### config.mk
export PLATFORM = asap7
export DESIGN_NAME = hazard_stall_unit
export DESIGN_NICKNAME = d
export VERILOG_FILES = /design/src/rtl/hazard_pkg.sv /design/src/rtl/sat_counter.sv /design/src/rtl/hazard_stall_unit.sv
export SDC_FILE = /design/constraint.sdc
export NUM_CORES = 1
export LEC_CHECK = 0
export ABC_CLOCK_PERIOD_IN_PS = 339
export BUFFER_PORTS_ARGS = -buffer_cell BUFx2_ASAP7_75t_R
export CAP_MARGIN = 20
export CORE_MARGIN = 1
export CORE_UTILIZATION = 51
export CORNER = BC
export CTS_CLUSTER_SIZE = 40
export DETAILED_ROUTE_END_ITERATION = 10
export HOLD_SLACK_MARGIN = 12.0
export PLACE_DENSITY_LB_ADDON = 0.05
export SETUP_SLACK_MARGIN = 50.0
export SYNTH_ARGS = -nofsm -noshare
export SYNTH_HDL_FRONTEND = slang
export SYNTH_SLANG_ARGS = --single-unit
### constraint.sdc
# times in ps, capacitances in fF
create_clock -name Clk -period 339 [get_ports Clk]
set_clock_uncertainty 5 [all_clocks]
set_input_delay 33.9 -clock Clk [delete_from_list [all_inputs] [get_ports Clk]]
set_output_delay 33.9 -clock Clk [all_outputs]
set_load 2 [all_outputs]
### src/rtl/hazard_pkg.sv
// Shared types and constants for the pipeline hazard controller:
// controller states and the encoded control-output vectors.
package hazard_pkg;

    typedef enum logic {
        RUN      = 1'b0,
        LU_STALL = 1'b1
    } state_t;

    localparam int REG_ZERO = 0;

    typedef struct packed {
        logic pc_write;
        logic if_id_write;
        logic if_id_flush;
        logic id_ex_bubble;
        logic pipe_freeze;
    } ctrl_t;

    localparam ctrl_t CTRL_RESET   = 5'b00110;
    localparam ctrl_t CTRL_NORMAL  = 5'b11000;
    localparam ctrl_t CTRL_STALL   = 5'b00010;
    localparam ctrl_t CTRL_BRANCH  = 5'b10110;
    localparam ctrl_t CTRL_JUMP    = 5'b10100;
    localparam ctrl_t CTRL_MEMWAIT = 5'b00001;

endpackage

### src/rtl/sat_counter.sv
// Saturating up-counter with synchronous clear, used for the hazard perf statistics.
module sat_counter #(
    parameter int CNT_W = 16
) (
    input  logic             Clk,
    input  logic             Rst,
    input  logic             inc,
    input  logic             clr,
    output logic [CNT_W-1:0] count
);

    logic [CNT_W-1:0] count_q;
    logic [CNT_W-1:0] count_d;

    always_comb begin
        count_d = count_q;
        if (clr) begin
            count_d = '0;
        end else if (inc && (count_q != {CNT_W{1'b1}})) begin
            count_d = count_q + 1'b1;
        end
    end

    always_ff @(posedge Clk or negedge Rst) begin
        if (!Rst) begin
            count_q <= '0;
        end else begin
            count_q <= count_d;
        end
    end

    assign count = count_q;

endmodule

### src/rtl/hazard_stall_unit.sv
// Load-use / control hazard controller for the 5-stage pipeline.
// Define HAZARD_PERF_EN to build the three saturating perf counters.
module hazard_stall_unit
    import hazard_pkg::*;
#(
    parameter int REG_ADDR_W = 5,
    parameter int LOAD_LAT   = 1,
    parameter int CNT_W      = 16
) (
    input  logic                  Clk,
    input  logic                  Rst,
    input  logic [REG_ADDR_W-1:0] IF_ID_Rs,
    input  logic [REG_ADDR_W-1:0] IF_ID_Rt,
    input  logic                  IF_ID_UsesRt,
    input  logic                  ID_Jump,
    input  logic                  ID_EX_MemRead,
    input  logic [REG_ADDR_W-1:0] ID_EX_Rt,
    input  logic                  EX_BranchTaken,
    input  logic                  MemBusy,
    output logic                  PCWrite,
    output logic                  IF_ID_Write,
    output logic                  IF_ID_Flush,
    output logic                  ID_EX_Bubble,
    output logic                  PipeFreeze,
    output logic [CNT_W-1:0]      StallCycles,
    output logic [CNT_W-1:0]      FlushCount,
    output logic [CNT_W-1:0]      MemWaitCycles
);

    state_t           state_q;
    state_t           state_d;
    logic [CNT_W-1:0] cnt_q;
    logic [CNT_W-1:0] cnt_d;
    logic             hazard;
    ctrl_t            ctrl;

    assign hazard = ID_EX_MemRead
                  && (ID_EX_Rt != REG_ADDR_W'(REG_ZERO))
                  && ((ID_EX_Rt == IF_ID_Rs) || (IF_ID_UsesRt && (ID_EX_Rt == IF_ID_Rt)));

    // Priority chain: taken branch, memory wait, load-use stall, jump, normal.
    always_comb begin
        state_d = state_q;
        cnt_d   = cnt_q;
        ctrl    = CTRL_NORMAL;
        if (EX_BranchTaken) begin
            ctrl    = CTRL_BRANCH;
            state_d = RUN;
            cnt_d   = '0;
        end else if (MemBusy) begin
            ctrl = CTRL_MEMWAIT;
        end else if (state_q == LU_STALL) begin
            ctrl  = CTRL_STALL;
            cnt_d = cnt_q - 1'b1;
            if (cnt_q <= CNT_W'(1)) begin
                state_d = RUN;
                cnt_d   = '0;
            end
        end else if (hazard) begin
            ctrl = CTRL_STALL;
            if (LOAD_LAT > 1) begin
                state_d = LU_STALL;
                cnt_d   = CNT_W'(LOAD_LAT - 1);
            end
        end else if (ID_Jump) begin
            ctrl = CTRL_JUMP;
        end
        // Reset overrides the outputs combinationally so the pipe is quiet while held.
        if (!Rst) begin
            ctrl = CTRL_RESET;
        end
    end

    always_ff @(posedge Clk or negedge Rst) begin
        if (!Rst) begin
            state_q <= RUN;
            cnt_q   <= '0;
        end else begin
            state_q <= state_d;
            cnt_q   <= cnt_d;
        end
    end

    assign PCWrite      = ctrl.pc_write;
    assign IF_ID_Write  = ctrl.if_id_write;
    assign IF_ID_Flush  = ctrl.if_id_flush;
    assign ID_EX_Bubble = ctrl.id_ex_bubble;
    assign PipeFreeze   = ctrl.pipe_freeze;

`ifdef HAZARD_PERF_EN
    logic stall_inc;

    // Only bubbles caused by a load-use stall count, not branch flush bubbles.
    assign stall_inc = Rst && !EX_BranchTaken && !MemBusy && ((state_q == LU_STALL) || hazard);

    sat_counter #(.CNT_W(CNT_W)) u_stall_cnt (
        .Clk   (Clk),
        .Rst   (Rst),
        .inc   (stall_inc),
        .clr   (1'b0),
        .count (StallCycles)
    );

    sat_counter #(.CNT_W(CNT_W)) u_flush_cnt (
        .Clk   (Clk),
        .Rst   (Rst),
        .inc   (Rst && ctrl.if_id_flush),
        .clr   (1'b0),
        .count (FlushCount)
    );

    sat_counter #(.CNT_W(CNT_W)) u_memwait_cnt (
        .Clk   (Clk),
        .Rst   (Rst),
        .inc   (Rst && MemBusy),
        .clr   (1'b0),
        .count (MemWaitCycles)
    );
`else
    assign StallCycles   = '0;
    assign FlushCount    = '0;
    assign MemWaitCycles = '0;
`endif

endmodule
==> reports/results.ini, run 1 <==
[placed_design]
dpl-instance-area_um2=21.4
portBuffers=26
hpwl_um=273
gp_congestion=0.516

[setup_path]
worst-path-max-fanout=3
worstPathCellList=BUFx2 -> XOR2x2 -> OR5x1 -> OA21x2 -> OA211x2 -> OA21x2 -> BUFx2
start_kind=input port
critPathArrivalTime_ps=171
cp_num_cells=7
crit_slowest_cell=OR5x1
r2r_end=cnt_q[4]$_DFFE_PN0P_
rr_startpoint=cnt_q[9]$_DFFE_PN0P_
rrSetupSlack_ps=132
critical_path.endpoint=PCWrite
worst_r2r_path_depth=5
required_ps=300
path_class=input port to output pin
max_stage_delay_ps=32
crit_start=ID_EX_Rt[2]
cp_top_family=compound AO/OA/AOI/OAI gates
end_kind=output pin
crit_buf_inv=2

[route]
drtIter0Drc=30
routed_wl_um=324
num_vias=1230
routedWlPerCell_um=1.37
vias_per_cell=5.19
postRouteAntennaNets=0
drtPass1Iterations=2
remaining_drc_errors=0

[sta]
worst_slew_pin_slew_ps=76.5
fin_tns_setup_ps=0
rsz0062_at_grt=no
min_period_over_period_pct=61.9
drv_slew=0
timing.fmax_ghz=4.76
finalHoldViolCount=0
fin_crit_ps=210
slew_headroom_pct=76.1
setup_viol=0

[cells_and_area]
nets=216
final_cell_mix=TIELOx1, BUFx2, DFFASRHQNx1, TIEHIx1, OA21x2
drive_above_1_share_pct=38.9
layout_commonest_cell=TIELOx1
diodes=0
final_core_util_pct=60.4
multiInputGateArea_um2=8.76
fillers=213
seq_area_um2=6.44
area_delta_synth_final_pct=12.5
final_area_um2=21.9

[logic_synthesis]
synth.distinct_cells=25
synthTopCellsByArea=DFFASRHQNx1, BUFx2, XOR2x2
synth-simple-area-share_pct=17.8
synth_xor_area_share_pct=13.2
synth_top_area_share_pct=33.1
synth_area_um2=19.5
synth_seq_area_share_pct=33.1
syn_avg_cell_area_um2=0.131
synth_comb_area_leader=buffers and inverters
ys_ff_latch=17
synth_top_cell_by_area=DFFASRHQNx1
ys_warn_count=1
synthAdderAreaFrac_pct=0
synthCells=149
synth-compound-area-share_pct=14.0

[hold_path]
min_path_type=input port to asynchronous set/reset pin

[floorplan]
initial_core_util_pct=53.7
dieWidth_um=8.18
die_area_um2=66.8
core_um2=36.2
num_rows=22
ioPinCount=75
die_y_um=8.18

[power]
power_leakage_uw=0.0103
powerDensity_nw_per_um2=9990
p_seq_share_pct=35.0
clkPwrFrac_pct=18.1
power.internal_uw=136
ir_drop_v=0.00258
p_sw_uw=82.6
swShare_pct=37.8
combPwrFrac_pct=46.9

[clock_tree]
clock_latency_ps=33
cts.clk_slew.worst_paths_ps=22
cts.path.max_buffers=2
cts_max_level=1
cts_root_buf=BUFx2
clock-sinks=17
cts_buffers=3
cts_tree=built
cts_resized=0

[run_status]
outcome=finished, final reports clean

[global_route]
grt_pass1_wl_um=537
grt_max_degree=21
grt_pass1_vias=1249
grt-ovfl-total=0
grt_usage_pct=6.20

[job]
maxCapViolCount=0

-- cell families after synthesis --
logic type      Yosys count
buf+inv                  56
simple gates             34
compound gates           24
flops                    17
xor+xnor                 16
other cells               2
-- layout make-up --
| class | count | area share, % |
|---|---|---|
| clock buffer | 4 | 1.33 |
| tie | 65 | 13.0 |
| inverter | 5 | 0.999 |
| sequential | 17 | 29.4 |
| timing repair buffer | 28 | 9.33 |
| tap | 44 | 5.86 |
| multi-input combinational | 74 | 40.0 |
-- metal layers --
metal  up-vias  GRT usage [%]  routed length [µm]
M1         469              -                   -
M2         628           13.0                 120
M3          98           11.4                 138
M4          35           2.72                  36
M5           0           3.64                  29
M6           0              0                   0
M7           -              0                   0
-- synthesized netlist by cell type --
master / count
AND2x2: 6
AND2x4: 2
AND3x1: 10
AND4x1: 1
AND4x2: 2
AND5x2: 1
AO21x1: 1
AOI211x1: 2
AOI21x1: 7
BUFx2: 48
BUFx6f: 3
DFFASRHQNx1: 17
INVx1: 5
NAND2x1: 2
NOR2x1: 5
OA211x2: 3
OA21x2: 11
OR2x2: 1
OR4x1: 1
OR4x2: 1
OR5x1: 2
TIEHIx1: 1
TIELOx1: 1
XNOR2x2: 7
XOR2x2: 9
-- sequential cells by signal, summed over array words and instances, names as in the netlist --
signal,flops
cnt_q,16
state_q,1
-- worst reg2reg max path: stages, from the launching register on --
cell,delay (ps)
DFFASRHQNx1,52
AND3x1,26
AND4x2,29
AND5x2,33
AOI21x1,30
AND2x2,29
-- worst min path at each step --
| stage | end | cells past startpoint | slack, ps | from |
|---|---|---|---|---|
| CTS | cnt_q[7]$_DFFE_PN0P_ | 2 | 13 | Rst |
| global route | cnt_q[7]$_DFFE_PN0P_ | 2 | 13 | Rst |
| global placement | cnt_q[15]$_DFFE_PN0P_ | 1 | 34 | cnt_q[15]$_DFFE_PN0P_ |
| floorplan | cnt_q[0]$_DFFE_PN0P_ | 0 | 12 | Rst |
| detailed placement | cnt_q[15]$_DFFE_PN0P_ | 1 | 35 | cnt_q[15]$_DFFE_PN0P_ |
| finish | cnt_q[7]$_DFFE_PN0P_ | 2 | 13 | Rst |
-- power groups by stage --
stage / Combinational [µW] / Sequential [µW] / Clock (µW)
after CTS: 102 / 76.6 / 39.9
final: 102 / 76.5 / 39.6
after global routing: 107 / 77.2 / 42.0
after detailed placement: 102 / 78.1 / 0
after floorplan: 102 / 76.7 / 0
after global placement: 101 / 77.9 / 0
-- metrics by stage --
stage          hold slack (ps)  std cells  setup WS [ps]  power (µW)
3_5_place_dp              34.7        231            129         180
3_3_place_gp              33.5        231            130         179
5_1_grt                   13.1        237            125         226
6_report                  12.7        237            129         219
2_1_floorplan             12.0        212            152         179
4_1_cts                   13.2        237            129         219
-- what timing repair did --
item / CTS / global route
hold buffers: 2 / 0
endpoints found under the setup margin: 0 / 0
hold endpoints to repair: 20 / 0
setup buffers: 0 / 0
(Power assumes the default switching activity.)
==> inputs of run 2 (changes only) <==
- ABC_CLOCK_PERIOD_IN_PS: 339 -> 170
- CORE_UTILIZATION: 51 -> 43
- clock period: 339 -> 170 ps (I/O delays scaled with it)
==> run 2 against run 1 <==
Combinational power rose to 2.6 times the previous value. Critical path type is now flip-flop to flip-flop. Routed wire length up 15%. Sequential share of layout area down 3.8 points. Design area up 15%. The flow now finishes with violations (setup timing). First-iteration DRC count down 80%. Utilization down 2.4 points.
==> reports/results.ini, run 2 (same netlist as run 1, synthesis figures left out) <==
[route]
drtIter0Drc=6
route.m4.wl_um=43
maxUsedRoutingLayer=M5
wl_m3_um=171
routedWlPerCell_um=1.37
vias_per_cell=4.89
routed_wl_um=373
remaining_drc_errors=0
num_vias=1331
postRouteAntennaNets=0
wl_m2_um=128
drtPass1Iterations=4

[global_route]
grt_pass1_wl_um=610
grt_pass1_vias=1421
grt-ovfl-total=0
grt_usage_pct=6.21
grt_max_degree=18

[clock_tree]
cts_buffers=3
cts_max_level=1
clock-sinks=17
cts_root_buf=BUFx2
cts_tree=built
cts.path.max_buffers=2
cts.clk_slew.worst_paths_ps=24
clock_latency_ps=34

[sta]
timing.fmax_ghz=5.61
fin_crit_ps=178
holdWs_ps=13.7
finalHoldViolCount=0
slew_headroom_pct=83.0
worst_slew_pin_slew_ps=54.3
rsz0062_at_grt=yes
setup_viol=18
fin_tns_setup_ps=-90.4
min_period_over_period_pct=105
drv_slew=0
setup_slack_ps=-8.19

[power]
total_power_uw=529
powerDensity_nw_per_um2=21000
ir_drop_v=0.00427
power_leakage_uw=0.0138

[cells_and_area]
reg_top3=cnt_q (16), state_q (1)
fillers=254
largest-register=cnt_q
multiInputGateArea_um2=8.89
drive_above_1_share_pct=48.2
diodes=0
nets=247
largest_reg_flops=16
seq_area_um2=6.44
final_cell_mix=TIELOx1, BUFx2, BUFx3, DFFASRHQNx1, TIEHIx1
layout_commonest_cell=TIELOx1
area_delta_synth_final_pct=29.2

[hold_path]
min_to=cnt_q[0]$_DFFE_PN0P_
min_path_cells=4
min_path_type=input port to flip-flop
holdCritStartpoint=EX_BranchTaken

[setup_path]
worst_r2r_path_depth=6
r2r_end=cnt_q[14]$_DFFE_PN0P_
rr_startpoint=cnt_q[10]$_DFFE_PN0P_
rrSetupSlack_ps=-8
required_ps=195
worst-path-max-fanout=11
critPathArrivalTime_ps=203
path_class=flip-flop to flip-flop
end_kind=flip-flop
start_kind=flip-flop

[floorplan]
core_um2=43.4
ioPinCount=75
dieWidth_um=8.73
die_y_um=8.73
die_area_um2=76.1
initial_core_util_pct=44.8
num_rows=24

[placed_design]
gp_congestion=0.536
dp_slack_ps=-5.79
portBuffers=26
hpwl_um=325

[run_status]
outcome=finished with violations
violations=setup timing

[job]
maxCapViolCount=0

run 2: cell count changes in the layout (fill, tap and decap cells not counted):
cell,delta
BUFx3,+30
BUFx6f,+2
BUFx2,-2
AND2x2,-1
AND3x2,+1
BUFx12,+1
AND2x4,+1
NOR2x2,+1
AND3x1,-1
NOR2x1,-1
run 2: repair_timing:
action                     in CTS  in global routing
pin swaps                       7                  1
hold endpoints to repair       20                  0
setup buffers                   2                  0
hold buffers                    5                  0
setup endpoints to repair      21                 21
resized for setup               6                  2
run 2: layout make-up:
class / count / share of cell area [%]
multi-input cells: 74 / 35.4
flip-flops and latches: 17 / 25.6
repair buffers: 59 / 19.4
tie cells: 65 / 11.3
well taps: 48 / 5.57
clock buffers: 4 / 1.80
inverters: 5 / 0.870
run 2: worst max path at each step:
stage	start	endpoint	slack, ps	cells after the start
after floorplan	state_q$_DFFE_PN0P_	cnt_q[7]$_DFFE_PN0P_	-16	6
after global placement	cnt_q[10]$_DFFE_PN0P_	cnt_q[4]$_DFFE_PN0P_	-6	6
after detailed placement	cnt_q[10]$_DFFE_PN0P_	cnt_q[7]$_DFFE_PN0P_	-6	6
after CTS	cnt_q[9]$_DFFE_PN0P_	cnt_q[14]$_DFFE_PN0P_	-9	6
after global routing	cnt_q[10]$_DFFE_PN0P_	cnt_q[14]$_DFFE_PN0P_	-13	6
final	cnt_q[10]$_DFFE_PN0P_	cnt_q[14]$_DFFE_PN0P_	-8	6
run 2: worst max-delay path, cell delays in order (launching register included):
cell and delay (ps):
DFFASRHQNx1 46, AND3x1 24, AND4x2 29, AND5x2 26, AOI21x1 11, BUFx6f 17, AND2x4 15
run 2: per-stage QoR:
step	cell area (µm²)	util, %	instances
final	25.1	57.9	272
after global routing	25.1	57.9	272
after CTS	25.0	57.7	272
after detailed placement	23.9	55.1	261
after global placement	23.9	55.1	261
after floorplan	22.2	-	212
run 2: routing by layer:
| metal | up-vias | GRT usage, % |
|---|---|---|
| M2 | 676 | 11.3 |
| M4 | 34 | 3.27 |
| M3 | 90 | 12.9 |
| M5 | 0 | 2.86 |
| M6 | 0 | 0 |
| M1 | 531 | - |
| M7 | - | 0 |
run 2: report_power, final:
part / leakage (µW) / internal, µW / switching, µW / total [µW]
sequential: 0.00177 / 129 / 16.5 / 146
clock: 0.000359 / 63.5 / 49.8 / 113
combinational: 0.0116 / 157 / 113 / 270
total: 0.0138 / 349 / 180 / 529
==> inputs of run 3 (changes only) <==
- CORE_UTILIZATION: 43 -> 44
- CTS_BUF_LIST: default -> BUFx4_ASAP7_75t_R
- RECOVER_POWER: default -> 50
==> run 3 against run 2 <==
The run still ends with setup timing unresolved. First-iteration DRC count stayed put. Combinational power rose by 9.6%. Power grew 2.6%. Fmax fell by 2.0%. Critical path depth did not move. Setup slack got worse by 3.7 ps. Sequential share of layout area shrank 0.95 points. Critical endpoint is now cnt_q[7]$_DFFE_PN0P_.
==> reports/results.ini, run 3 (same netlist as run 1, synthesis figures left out) <==
[cells_and_area]
fin_cells=279
area_delta_synth_final_pct=34.2
drive_above_1_share_pct=50.2
diodes=0
multiInputGateArea_um2=9.23
layout_commonest_cell=TIELOx1
fillers=264
seq_area_um2=6.44
largest-register=cnt_q
largest_reg_flops=16
nets=254
reg_top3=cnt_q (16), state_q (1)
final_cell_mix=TIELOx1, BUFx2, BUFx3, DFFASRHQNx1, TIEHIx1

[floorplan]
initial_core_util_pct=45.6
dieWidth_um=8.65
num_rows=24
ioPinCount=75
die_y_um=8.65
die_area_um2=74.8
core_um2=42.7

[setup_path]
rr_startpoint=state_q$_DFFE_PN0P_
r2r_end=cnt_q[7]$_DFFE_PN0P_
critPathArrivalTime_ps=202
rrSetupSlack_ps=-12
worst-path-max-fanout=6
cp_top_family=simple AND/OR/NAND/NOR gates
required_ps=190
worstPathCellList=BUFx3 -> NOR2x2 -> OA211x2 -> AND4x1 -> XNOR2x2 -> AND2x2
max_stage_delay_ps=45
worst_r2r_path_depth=6
end_kind=flip-flop
crit_buf_inv=1
path_class=flip-flop to flip-flop
start_kind=flip-flop
crit_slowest_cell=DFFASRHQNx1

[sta]
slew_headroom_pct=88.3
drv_slew=0
setup_slack_ps=-11.9
finalHoldViolCount=0
rsz0062_at_grt=yes
fin_crit_ps=182
timing.fmax_ghz=5.50
setup_viol=18
min_period_over_period_pct=107
worst_slew_pin_slew_ps=37.3

[route]
num_vias=1420
drtPass1Iterations=2
drtIter0Drc=6
postRouteAntennaNets=0
routedWlPerCell_um=1.41
vias_per_cell=5.09
remaining_drc_errors=0
routed_wl_um=392

[placed_design]
portBuffers=26
dp_slack_ps=-5.52
gp_congestion=0.532
dp_cells=263
hpwl_um=329

[hold_path]
min_path_type=input port to flip-flop
holdCritStartpoint=MemBusy
min_path_cells=5
min_to=cnt_q[0]$_DFFE_PN0P_

[clock_tree]
cts.clk_slew.worst_paths_ps=14
clock-sinks=17
clock_latency_ps=38
cts_max_level=1
cts_buffers=3
cts.path.max_buffers=2
cts_tree=built
cts_root_buf=BUFx4

[run_status]
outcome=finished with violations
violations=setup timing

[global_route]
grt_pass1_wl_um=648
grt_pass1_vias=1471
grt_max_degree=13
grt-ovfl-total=0
grt_usage_pct=6.74

[power]
power_leakage_uw=0.0148
ir_drop_v=0.00446
powerDensity_nw_per_um2=20800

[job]
maxCapViolCount=0

## run 3: metrics by stage
step	total power, µW	hold WS [ps]	TNS, ps	cell area (µm²)	util (%)
floorplan	356	-4.90	-136	22.2	-
global placement	415	17.3	-41.4	24.1	56.6
detailed placement	417	17.3	-51.2	24.1	56.6
CTS	536	15.3	-112	25.8	60.5
global route	564	16.0	-211	26.1	61.1
finish	543	16.7	-133	26.1	61.1
## run 3: per-layer routing
metal	share of wire (%)	GRT usage (%)	wire [µm]	vias up
M2	33	13.1	130	721
M6	0	0	0	0
M5	8.4	3.76	33	0
M3	45	12.7	175	112
M1	-	-	-	545
M4	14	3.65	53	42
M7	0	0	0	-
## run 3: worst max path at each step
stage,from,end,slack (ps),cells past startpoint
2_1_floorplan,state_q$_DFFE_PN0P_,cnt_q[7]$_DFFE_PN0P_,-16,6
3_3_place_gp,ID_EX_Rt[2],PCWrite,-5,7
3_5_place_dp,ID_EX_Rt[2],PCWrite,-6,7
4_1_cts,state_q$_DFFE_PN0P_,PCWrite,-11,4
5_1_grt,state_q$_DFFE_PN0P_,IF_ID_Flush,-16,4
6_report,state_q$_DFFE_PN0P_,cnt_q[7]$_DFFE_PN0P_,-12,6
## run 3: area by class of cell
type | instances | share of cell area [%]
multi-input combinational | 74 | 35.4
sequential | 17 | 24.7
timing repair buffer | 66 | 21.3
tie | 65 | 10.9
tap | 48 | 5.36
clock buffer | 4 | 1.56
inverter | 5 | 0.838
## run 3: tightest hold or removal path, stage by stage
cell     delay (ps)
BUFx2            14
NOR2x2            8
BUFx3            13
OR2x2            14
AOI21x1           6
## run 3: where the power goes
| group | internal [µW] | switching [µW] |
|---|---|---|
| logic | 174 | 122 |
| registers | 130 | 15.0 |
| clock network | 56.2 | 46.0 |
| total | 359 | 183 |
## run 3: repair_timing
| item | 4_1_cts | 5_1_grt |
|---|---|---|
| setup endpoints to repair | 21 | 21 |
| pin swaps | 11 | 12 |
| endpoints found under the hold margin | 20 | 0 |
| gates resized for setup | 8 | 4 |
| setup buffers | 4 | 0 |
| hold buffers | 8 | 0 |
